===== config.mk =====
export PLATFORM = asap7
export DESIGN_NAME = mem_port_arbiter
export DESIGN_NICKNAME = d
export VERILOG_FILES = /design/src/rtl/mem_port_arbiter.sv
export SDC_FILE = /design/constraint.sdc
export NUM_CORES = 1
export LEC_CHECK = 0
export BUFFER_PORTS_ARGS = -buffer_cell BUFx2_ASAP7_75t_R
export CAP_MARGIN = 20
export CORE_ASPECT_RATIO = 0.75
export CORE_MARGIN = 1
export CORE_UTILIZATION = 30
export CORNER = WC
export CTS_BUF_LIST = BUFx8_ASAP7_75t_R BUFx16f_ASAP7_75t_R
export CTS_CLUSTER_SIZE = 14
export DETAILED_ROUTE_END_ITERATION = 16
export PLACE_DENSITY_LB_ADDON = 0.12
export SKIP_CTS_REPAIR_TIMING = 1
export SYNTH_ARGS = -nofsm -noshare
export SYNTH_HDL_FRONTEND = slang
export SYNTH_SLANG_ARGS = --single-unit

===== constraint.sdc =====
# times in ps, capacitances in fF
create_clock -name clk_i -period 446 [get_ports clk_i]
set_input_delay 89.2 -clock clk_i [delete_from_list [all_inputs] [get_ports clk_i]]
set_output_delay 89.2 -clock clk_i [all_outputs]
set_load 2 [all_outputs]

===== src/rtl/mem_port_arbiter.sv =====
// rtl/mem_port_arbiter.sv - two-port (fetch/data) arbiter onto a single registered memory port
// Data wins by default; fetch is forced through after two consecutive data wins over a waiting fetch.
module mem_port_arbiter (
    input  logic        clk_i,
    input  logic        reset_i,
    input  logic        ireq_i,
    input  logic [15:0] iaddr_i,
    input  logic        dreq_i,
    input  logic        dwrite_i,
    input  logic [15:0] daddr_i,
    input  logic [15:0] dwdata_i,
    input  logic [15:0] mem_rdata_i,
    output logic        ignt_o,
    output logic        dgnt_o,
    output logic        ivalid_o,
    output logic        dvalid_o,
    output logic [15:0] rdata_o,
    output logic [15:0] mem_addr_o,
    output logic [15:0] mem_wdata_o,
    output logic        mem_read_o,
    output logic        mem_write_o,
    output logic        busy_o
);

    typedef enum logic [1:0] {
        S_IDLE = 2'd0,
        S_IACC = 2'd1,
        S_DACC = 2'd2,
        S_WAIT = 2'd3
    } state_e;

    state_e      state_q;
    logic [1:0]  starve_q;
    logic [1:0]  starve_d;
    logic        ignt_q;
    logic        dgnt_q;
    logic        ivalid_q;
    logic        dvalid_q;
    logic [15:0] mem_addr_q;
    logic [15:0] mem_wdata_q;
    logic        mem_read_q;
    logic        mem_write_q;
    logic        busy_q;

    logic arb;
    logic d_win;
    logic i_win;

    always_comb begin
        arb      = (state_q == S_IDLE) || (state_q == S_WAIT);
        d_win    = arb && dreq_i && ((starve_q < 2'd2) || !ireq_i);
        i_win    = arb && ireq_i && !d_win;
        starve_d = starve_q;
        if (arb) begin
            if (d_win && ireq_i) begin
                starve_d = (starve_q == 2'd2) ? 2'd2 : starve_q + 2'd1;
            end else begin
                starve_d = 2'd0;
            end
        end
    end

    always_ff @(posedge clk_i) begin
        if (reset_i) begin
            state_q     <= S_IDLE;
            starve_q    <= 2'd0;
            ignt_q      <= 1'b0;
            dgnt_q      <= 1'b0;
            ivalid_q    <= 1'b0;
            dvalid_q    <= 1'b0;
            mem_addr_q  <= 16'h0000;
            mem_wdata_q <= 16'h0000;
            mem_read_q  <= 1'b0;
            mem_write_q <= 1'b0;
            busy_q      <= 1'b0;
        end else begin
            starve_q    <= starve_d;
            ignt_q      <= 1'b0;
            dgnt_q      <= 1'b0;
            ivalid_q    <= (state_q == S_IACC);
            dvalid_q    <= (state_q == S_DACC);
            mem_read_q  <= 1'b0;
            mem_write_q <= 1'b0;
            if (i_win) begin
                state_q    <= S_IACC;
                ignt_q     <= 1'b1;
                mem_read_q <= 1'b1;
                mem_addr_q <= iaddr_i;
                busy_q     <= 1'b1;
            end else if (d_win) begin
                state_q     <= S_DACC;
                dgnt_q      <= 1'b1;
                mem_read_q  <= !dwrite_i;
                mem_write_q <= dwrite_i;
                mem_addr_q  <= daddr_i;
                mem_wdata_q <= dwdata_i;
                busy_q      <= 1'b1;
            end else if (arb) begin
                state_q <= S_IDLE;
                busy_q  <= 1'b0;
            end else begin
                // Access cycles always fall through to WAIT, where the next winner is picked.
                state_q <= S_WAIT;
                busy_q  <= 1'b1;
            end
        end
    end

    assign ignt_o      = ignt_q;
    assign dgnt_o      = dgnt_q;
    assign ivalid_o    = ivalid_q;
    assign dvalid_o    = dvalid_q;
    assign rdata_o     = mem_rdata_i;
    assign mem_addr_o  = mem_addr_q;
    assign mem_wdata_o = mem_wdata_q;
    assign mem_read_o  = mem_read_q;
    assign mem_write_o = mem_write_q;
    assign busy_o      = busy_q;

endmodule


==> metrics.txt, run 1 <==
routed wire length 645 um; number of I/O pins ~120; kind of critical path reg -> reg; H-tree depth 2; post-synthesis adder-cell area fraction 0; Chip Width 13.8 um; cell count after synthesis ~260; Nets about 380; Initial Util 0.310; CTS tree built; Internal Power between 0.0002 and 0.0003 W; chip height 10.9 um; path depth of the worst reg2reg path 4; Sw Share 0.320; Root Driver BUFx8; DR vias/cell around 5.8; slew margin rel. 0.510; DR WL M3 261 um; Core Region 102 um^2; WHS Endpoint mem_read_o$_SDFF_PP0_; status completed; r2r setup slk 60 ps; Unique masters post-synth 23; max frequency about 2600 MHz; Yosys reg bits 43; area fraction in compound gates after synthesis 0.226; Slew @ Worst Pin 157 ps; grt ovf 0; 1st-pass router iterations 2; Mapped Area 31.5 um^2; via count 2165; required time of the critical path 509 ps; sequential fraction of the synthesis area 0.398; antenna cell count 0; wl on M2 275 um; # clock sinks 43; CTS buffer count 5; Iter 0 DRT Violations ~50; Synth Net Count 331; Crit. End Element flip-flop; DR WL M4 ~50 um; first-pass GRT wire length 1030 um; Worst R2R Start state_q[1]$_SDFF_PP0_; Layout area overhead 15.8%; GP Congestion 0.513; Port Buf Inserts 91; Fin. Hold Viols 0; Placement Cell Area between 30 and 40 um^2; Comb power frac 0.474; commonest non-fill, non-tap cell in the layout BUFx2; CTS Buffer Depth 2; vias in the first global route 2245; max-capacitance violation count 0; hold_sp reset_i; Worst-Skew Late Latency 68 ps; XOR/XNOR Fraction of Synth Area 0.0102; Power Density 12100 mW/mm^2; wire length per cell 1.73 um; VDD IR-drop max 2370 uV; pin count of the biggest net entering global routing 34; HP Class in -> reg; syn avg cell area ~0.12 um^2; Reg power frac 0.373; RSZ-0062 raised after global routing no; CP max FO 22; Hold WS 40.4 ps; Finished Core Util 0.359; simple-gate area share of the yosys netlist 0.146; most frequent cells in the layout BUFx2 (93), INVx1 (45), DFFHQNx1 (43); post-route cell area 36.5 um^2; period utilization 0.865; final setup fails 0; clock slew at reported path FFs 25 ps; Setup crit start kind flip-flop; Leak Pwr 438 nW; Post-route DRC 0; Switch Pwr between 0.0001 and 0.00015 W; minimum clock period after layout 386 ps; arrival time of the worst setup path 449 ps; clock skew 3.79 ps; Rows 32; clock share of power 0.152; WHS Path Cells 2; Slew Limit Fails 0; R2R Path End mem_addr_o[12]$_SDFFE_PP0P_; post-route ant nets 0; largest family of logic cells by synthesized area compound AO/OA/AOI/OAI gates; Total GRT Usage 0.0538; yosys warns 1; DP HPWL 480 um; share of layout cells above drive strength 1 0.588; TNS Setup 0 ps; die area 150 um^2
metrics by stage:
step                setup slack [ps]  cells  power, W
finish                          60.1    372  0.000441
global route                    41.5    372  0.000461
global placement                57.7    364  0.000381
floorplan                       64.2    262  0.000366
detailed placement              56.3    364  0.000380
CTS                             58.7    372  0.000446
area by class of cell:
| type | count | area (um^2) |
|---|---|---|
| Clock buffer | 6 | 1.05 |
| Clock inverter | 2 | 0.131 |
| Fill cell | 546 | 65.2 |
| Inverter | 46 | 2.03 |
| Multi-Input combinational cell | 117 | 12.0 |
| Sequential cell | 43 | 12.5 |
| Tap cell | 64 | 1.87 |
| Timing Repair Buffer | 94 | 6.87 |
kinds of logic (layout without fill, tap and decap cells):
family / Yosys count / after routing
flops: 43 / 43
xor+xnor: 2 / 2
simple gates: 49 / 49
compound gates: 66 / 66
buf+inv: 102 / 148
power by group through the flow:
| stage | combinational, W | sequential [W] | clock [W] |
|---|---|---|---|
| after global placement | 0.000213 | 0.000168 | 0 |
| after global routing | 0.000223 | 0.000166 | 0.0000713 |
| after detailed placement | 0.000212 | 0.000168 | 0 |
| after CTS | 0.000213 | 0.000165 | 0.0000687 |
| after floorplan | 0.000199 | 0.000167 | 0 |
| final | 0.000209 | 0.000165 | 0.0000670 |
sequential cells by signal (all words and copies together) (netlist names), 2 cells and up:
name,count
mem_wdata_o,16
mem_addr_o,16
state_q,2
starve_q,2
critical path: stages, from the launching register on:
cell	delay, ps
DFFHQNx1	97
XNOR2x2	84
OA211x2	108
AND2x2	52
OA21x2	36
worst max path at each step:
stage / startpoint / endpoint / slack (ps)
2_1_floorplan: state_q[1]$_SDFF_PP0_ / mem_addr_o[10]$_SDFFE_PP0P_ / 64
3_3_place_gp: state_q[1]$_SDFF_PP0_ / mem_addr_o[7]$_SDFFE_PP0P_ / 58
3_5_place_dp: state_q[1]$_SDFF_PP0_ / mem_addr_o[7]$_SDFFE_PP0P_ / 56
4_1_cts: state_q[1]$_SDFF_PP0_ / mem_addr_o[10]$_SDFFE_PP0P_ / 59
5_1_grt: state_q[0]$_SDFF_PP0_ / mem_addr_o[7]$_SDFFE_PP0P_ / 42
6_report: state_q[1]$_SDFF_PP0_ / mem_addr_o[12]$_SDFFE_PP0P_ / 60
cells in the mapped netlist (all sizes together):
cell type | n | area [um^2]
XOR2 | 1 | 0.160
AND5 | 2 | 0.233
AO22 | 3 | 0.394
OA211 | 29 | 3.38
DFFHQN | 43 | 12.5
OA21 | 7 | 0.714
OR2 | 17 | 1.49
AO221 | 2 | 0.292
NAND2 | 2 | 0.233
NOR2 | 1 | 0.0875
AO211 | 1 | 0.233
AO21 | 24 | 2.10
AND2 | 20 | 1.75
AND3 | 6 | 0.642
BUF | 56 | 4.94
INV | 46 | 2.01
NAND3 | 1 | 0.160
XNOR2 | 1 | 0.160
per-layer routing:
layer  up-vias  share of wire  GRT usage
M5           2          0.088     0.0335
M2        1062           0.43      0.119
M1         889              -          -
M4          87          0.078     0.0202
M6           0              0   0.000844
M7           -              0          0
M3         125           0.40     0.0928
(Power assumes the default switching activity.)
==> inputs of run 2 (changes only) <==
ABC_AREA = 1   (was default)
CAP_MARGIN = default   (was 20)
==> run 2 against run 1 <==
Clock skew fell by 0.074 ps. Synthesized area fell by 2.9%. Non-clock buffer count rose by 5. Critical path depth rose by 4. Die area fell by 2.4%. Combinational power fell by 29%. Largest power group unchanged.
==> metrics.txt, run 2 <==
Layout area overhead 26.6% (was 15.8%); Post-synth top cells INVx1 (50), AOI21x1 (47), DFFHQNx1 (43) (was INVx1 (46), DFFHQNx1 (43), BUFx2 (29), OA211x2 (29), AO21x1 (24)); # clock sinks 43 (unchanged); max-capacitance violation count 0 (unchanged); sequential fraction of the synthesis area 0.410 (was 0.398); Crit. End Element flip-flop (unchanged); syn avg cell area 0.122 um^2 (was 0.120 um^2); required time of the critical path 494 ps (was 509 ps); VDD IR-drop max 1930 uV (was 2370 uV); CP Cell Sequence NAND2x1 -> INVx1 -> OAI21x1 -> NOR2x1 -> INVx2 -> BUFx3 -> OAI21x1 -> AOI21x1 (was XNOR2x2 -> OA211x2 -> AND2x2 -> OA21x2); arrival time of the worst setup path 447 ps (was 449 ps); Post-route DRC 0 (unchanged); RSZ-0062 raised after global routing no (unchanged); sequential standard cell area 12.5 um^2 (unchanged); most frequent cells in the layout BUFx2 (93), INVx1 (49), AOI21x1 (47) (was BUFx2 (93), INVx1 (45), DFFHQNx1 (43)); Fin. Hold Viols 0 (unchanged); via count 2186 (was 2165); pin count of the biggest net entering global routing 19 (was 34); status completed (unchanged); CTS buffer count 5 (unchanged); Port Buf Inserts 91 (unchanged); first-pass GRT wire length 1010 um (was 1030 um); footprint of the multi-input gates 13.4 um^2 (was 12.0 um^2); Slew Limit Fails 0 (unchanged); clock skew 3.72 ps (was 3.79 ps); Leak Pwr 434 nW (was 438 nW); dpl ws 41.8 ps (was 56.3 ps); Yosys reg bits 43 (unchanged); kind of critical path reg -> reg (unchanged); Synth Net Count 319 (was 331); area leader, netlist DFFHQNx1 (unchanged); post-synth top area share 0.410 (was 0.398); Rows 32 (unchanged); slew margin rel. 0.647 (was 0.510); cell count after placement 384 (was 364); clock slew at reported path FFs 26 ps (was 25 ps); post-route cell area 38.8 um^2 (was 36.5 um^2); Setup crit start kind flip-flop (unchanged); Post-Layout Cell Count 392 (was 372); Nets 396 (was 376); Power Density 9190 mW/mm^2 (was 12100 mW/mm^2); CTS Buffer Depth 2 (unchanged); DP HPWL 506 um (was 480 um); max frequency 2500 MHz (was 2590 MHz); CP max stage delay 106 ps (was 108 ps); CP max FO 10 (was 22); H-tree depth 2 (unchanged); die area 147 um^2 (was 150 um^2); vias in the first global route 2294 (was 2245); Core Region 100 um^2 (was 102 um^2); number of I/O pins 124 (unchanged); Worst path top cell family by delay buffers and inverters (was compound AO/OA/AOI/OAI gates); cell count after synthesis 250 (was 262); HP Class in -> reg (unchanged); wire length per cell 1.59 um (was 1.73 um); minimum clock period after layout 399 ps (was 386 ps); share of flip-flops with an asynchronous set or reset 0 (unchanged); Chip Width 13.7 um (was 13.8 um); Finished Core Util 0.386 (was 0.359); grt ovf 0 (unchanged); DR vias/cell 5.58 (was 5.82); Worst-Skew Late Latency 69 ps (was 68 ps); GP Congestion 0.527 (was 0.513); Mapped Area 30.6 um^2 (was 31.5 um^2); 1st-pass router iterations 3 (was 2); yosys warns 1 (unchanged); period utilization 0.895 (was 0.865); TNS Setup 0 ps (unchanged); final setup fails 0 (unchanged); Crit path buffers/inverters 3 (was 0); commonest non-fill, non-tap cell in the layout BUFx2 (unchanged); fill cell count 544 (was 546); Root Driver BUFx8 (unchanged); min setup slack post-route 46.7 ps (was 60.1 ps); most numerous cell in the Yosys netlist INVx1 (unchanged); Synth area leaders DFFHQNx1 (41%), AOI21x1 (18%), OAI21x1 (8.8%) (was DFFHQNx1 (40%), OA211x2 (11%), BUFx2 (6.7%)); CTS tree built (unchanged); Unique masters post-synth 21 (was 23); Most common cell on crit path OAI21x1; share of layout cells above drive strength 1 0.351 (was 0.588); post-route ant nets 0 (unchanged); antenna cell count 0 (unchanged); routed wire length 623 um (was 645 um); chip height 10.7 um (was 10.9 um); Placement Cell Area 37.7 um^2 (was 35.3 um^2); Initial Util 0.305 (was 0.310); Slew @ Worst Pin 113 ps (was 157 ps); r2r setup slk 47 ps (was 60 ps); Iter 0 DRT Violations 29 (was 51); CP max stage cell DFFHQNx1 (was OA211x2); Total GRT Usage 0.0550 (was 0.0538); Most used DFF post-synth DFFHQNx1 (unchanged)
[run 2: through the flow]
step	hold slack [ps]	total power [W]
floorplan	75.6	0.000260
global placement	77.5	0.000297
detailed placement	78.2	0.000297
CTS	47.9	0.000361
global route	48.0	0.000373
finish	48.7	0.000356
[run 2: cells by family (layout without fill, tap and decap cells)]
logic type             count (synthesis)  count (layout)  share of synthesized area
AO/OA/AOI/OAI                         90              90                      0.330
buffers and inverters                 81             159                      0.153
flip-flops                            43              43                      0.410
AND/OR/NAND/NOR                       35              35                      0.102
XOR/XNOR                               1               1                    0.00524
[run 2: final timing paths]
kind | from | cells after the start | to
setup / recovery | state_q[1]$_SDFF_PP0_ | 8 | mem_wdata_o[15]$_SDFFE_PP0P_
hold / removal | dwrite_i | 2 | mem_write_o$_SDFF_PP0_
setup reg to reg | state_q[1]$_SDFF_PP0_ | 8 | mem_wdata_o[15]$_SDFFE_PP0P_
hold reg to reg | mem_wdata_o[0]$_SDFFE_PP0P_ | 1 | mem_wdata_o[0]$_SDFFE_PP0P_
[run 2: layer usage]
metal / global-route usage / vias to the layer above / wire, um
M7: 0 / - / 0
M6: 0.000887 / 0 / 0
M5: 0.0250 / 8 / 37
M4: 0.0347 / 64 / 87
M3: 0.0922 / 137 / 241
M2: 0.121 / 1055 / 255
M1: - / 922 / -
[run 2: final cells by class]
type,instances,share of cell area
Multi-Input combinational cell,126,0.345
Clock buffer,5,0.0226
Clock inverter,3,0.00602
Sequential cell,43,0.323
Inverter,52,0.0602
Tap cell,64,0.0481
Timing Repair Buffer,99,0.194
[run 2: power breakdown]
group / total [W] / leakage, nW / internal [W] / switching, W
registers: 0.000143 / 120 / 0.000129 / 0.0000136
logic: 0.000149 / 295 / 0.0000625 / 0.0000858
clock network: 0.0000651 / 20.0 / 0.0000323 / 0.0000328
==> inputs of run 3 (changes only) <==
ABC_AREA = 0   (was 1)
clock period = 450 ps   (was 446 ps; I/O delays follow)
==> run 3 against run 2 <==
Final cell count is 5.4% lower. First-iteration DRC count is 14% higher. Combinational power is 39% higher. Hold slack worse by 7.3 ps. Global-route usage is 0.11 points lower. Via count is 0.37% lower. Critical path type unchanged.
==> metrics.txt, run 3 (synthesized netlist as in run 1, its figures left out) <==
CTS Buffer Depth 2 (unchanged); Worst-Skew Late Latency 68 ps (was 69 ps); antenna cell count 0 (unchanged); max-capacitance violation count 0 (unchanged); Leak Pwr 434 nW (about the same); 1st-pass router iterations 3 (unchanged); DR vias/cell 5.87 (was 5.58); grt ovf 0 (unchanged); Chip Width 13.8 um (was 13.7 um); Crit. End Element flip-flop (unchanged); wl on M2 284 um (was 255 um); first-pass GRT wire length 1020 um (was 1010 um); CTS tree built (unchanged); Worst R2R Start state_q[1]$_SDFF_PP0_ (unchanged); number of I/O pins 124 (unchanged); post-route cell area 36.3 um^2 (was 38.8 um^2); Setup crit start kind flip-flop (unchanged); die area 150 um^2 (was 147 um^2); Total GRT Usage 0.0539 (was 0.0550); kind of critical path reg -> reg (unchanged); clock slew at reported path FFs 24 ps (was 26 ps); Placement Cell Area 35.3 um^2 (was 37.7 um^2); hold_sp reset_i (was dwrite_i); CP max FO 14 (was 10); required time of the critical path 499 ps (was 494 ps); post-route ant nets 0 (unchanged); Critical Path Source state_q[1]$_SDFF_PP0_ (unchanged); arrival time of the worst setup path 438 ps (was 447 ps); Final Total Pwr 0.000429 W (was 0.000356 W); minimum clock period after layout 389 ps (was 399 ps); DP HPWL 488 um (was 506 um); Power Density 11800 mW/mm^2 (was 9190 mW/mm^2); wire length per cell 1.77 um (was 1.59 um); Layout area overhead 15.2% (was 26.6%); # clock sinks 43 (unchanged); DR WL M4 48 um (was 87 um); Comb power frac 0.482 (was 0.417); routed wire length 656 um (was 623 um); Post-Layout Cell Count 371 (was 392); status completed (unchanged); clock skew 3.65 ps (was 3.72 ps); Root Driver BUFx8 (unchanged); cell count after placement 364 (was 384); Initial Util 0.310 (was 0.305); Reg power frac 0.379 (was 0.400); Core Region 102 um^2 (was 100 um^2); Rows 32 (unchanged); Finished Core Util 0.357 (was 0.386); share of layout cells above drive strength 1 0.583 (was 0.351); GP Congestion 0.510 (was 0.527); Slew @ Worst Pin 160 ps (was 113 ps); chip height 10.9 um (was 10.7 um); H-tree depth 2 (unchanged); pin count of the biggest net entering global routing 27 (was 19); commonest non-fill, non-tap cell in the layout BUFx2 (unchanged); Post-route DRC 0 (unchanged); final setup fails 0 (unchanged); Iter 0 DRT Violations 33 (was 29); CTS buffer count 5 (unchanged); Slew Limit Fails 0 (unchanged); HP Class in -> reg (unchanged); VDD IR-drop max 2480 uV (was 1930 uV); Nets 376 (was 396); Internal Power 0.000291 W (was 0.000224 W); RSZ-0062 raised after global routing no (unchanged); DR WL M3 259 um (was 241 um); via count 2178 (was 2186); slew margin rel. 0.499 (was 0.647); max frequency 2570 MHz (was 2500 MHz); clock share of power 0.138 (was 0.183); period utilization 0.865 (was 0.895); most frequent cells in the layout BUFx2 (93), INVx1 (46), DFFHQNx1 (43) (was BUFx2 (93), INVx1 (49), AOI21x1 (47)); vias in the first global route 2179 (was 2294); Sw Share 0.322 (was 0.371); Port Buf Inserts 91 (unchanged); TNS Setup 0 ps (unchanged); Switch Pwr 0.000138 W (was 0.000132 W); r2r setup slk 61 ps (was 47 ps); Fin. Hold Viols 0 (unchanged)
## run 3: worst paths after layout
kind | end | cells after the start
setup / recovery | mem_addr_o[8]$_SDFFE_PP0P_ | 4
hold / removal | mem_read_o$_SDFF_PP0_ | 2
setup reg to reg | mem_addr_o[8]$_SDFFE_PP0P_ | 4
hold reg to reg | ivalid_o$_SDFF_PP0_ | 1
## run 3: layout make-up
class                   instances  area, um^2
flip-flops and latches         43        12.5
well taps                      64        1.87
fillers                       532        65.4
clock buffers                   5       0.875
multi-input cells             117        12.0
repair buffers                 94        6.87
inverters                      46        2.03
clock inverters                 2       0.117
## run 3: layer usage
layer | vias to the layer above | GRT usage | part of all wire
M1 | 888 | - | -
M2 | 1076 | 0.123 | 0.43
M3 | 119 | 0.0889 | 0.39
M4 | 93 | 0.0189 | 0.073
M5 | 2 | 0.0362 | 0.096
M6 | 0 | 0.000844 | 0
M7 | - | 0 | 0
## run 3: through the flow
stage / setup WS [ps] / hold slack [ps]
after floorplan: 68.2 / 84.9
after global placement: 63.2 / 102
after detailed placement: 58.9 / 104
after CTS: 60.4 / 40.4
after global routing: 45.1 / 39.6
final: 60.9 / 41.5
## run 3: critical path, stage by stage, from the launching register on
cell and delay [ps]:
DFFHQNx1 98, XNOR2x2 84, NAND3x1 90, AND2x2 57, OA211x2 38
## run 3: power groups by stage
stage / logic (W) / clock network, W / registers [W]
5_1_grt: 0.000221 / 0.0000637 / 0.000165
6_report: 0.000207 / 0.0000594 / 0.000163
3_5_place_dp: 0.000210 / 0 / 0.000167
2_1_floorplan: 0.000197 / 0 / 0.000166
3_3_place_gp: 0.000210 / 0 / 0.000167
4_1_cts: 0.000211 / 0.0000614 / 0.000163
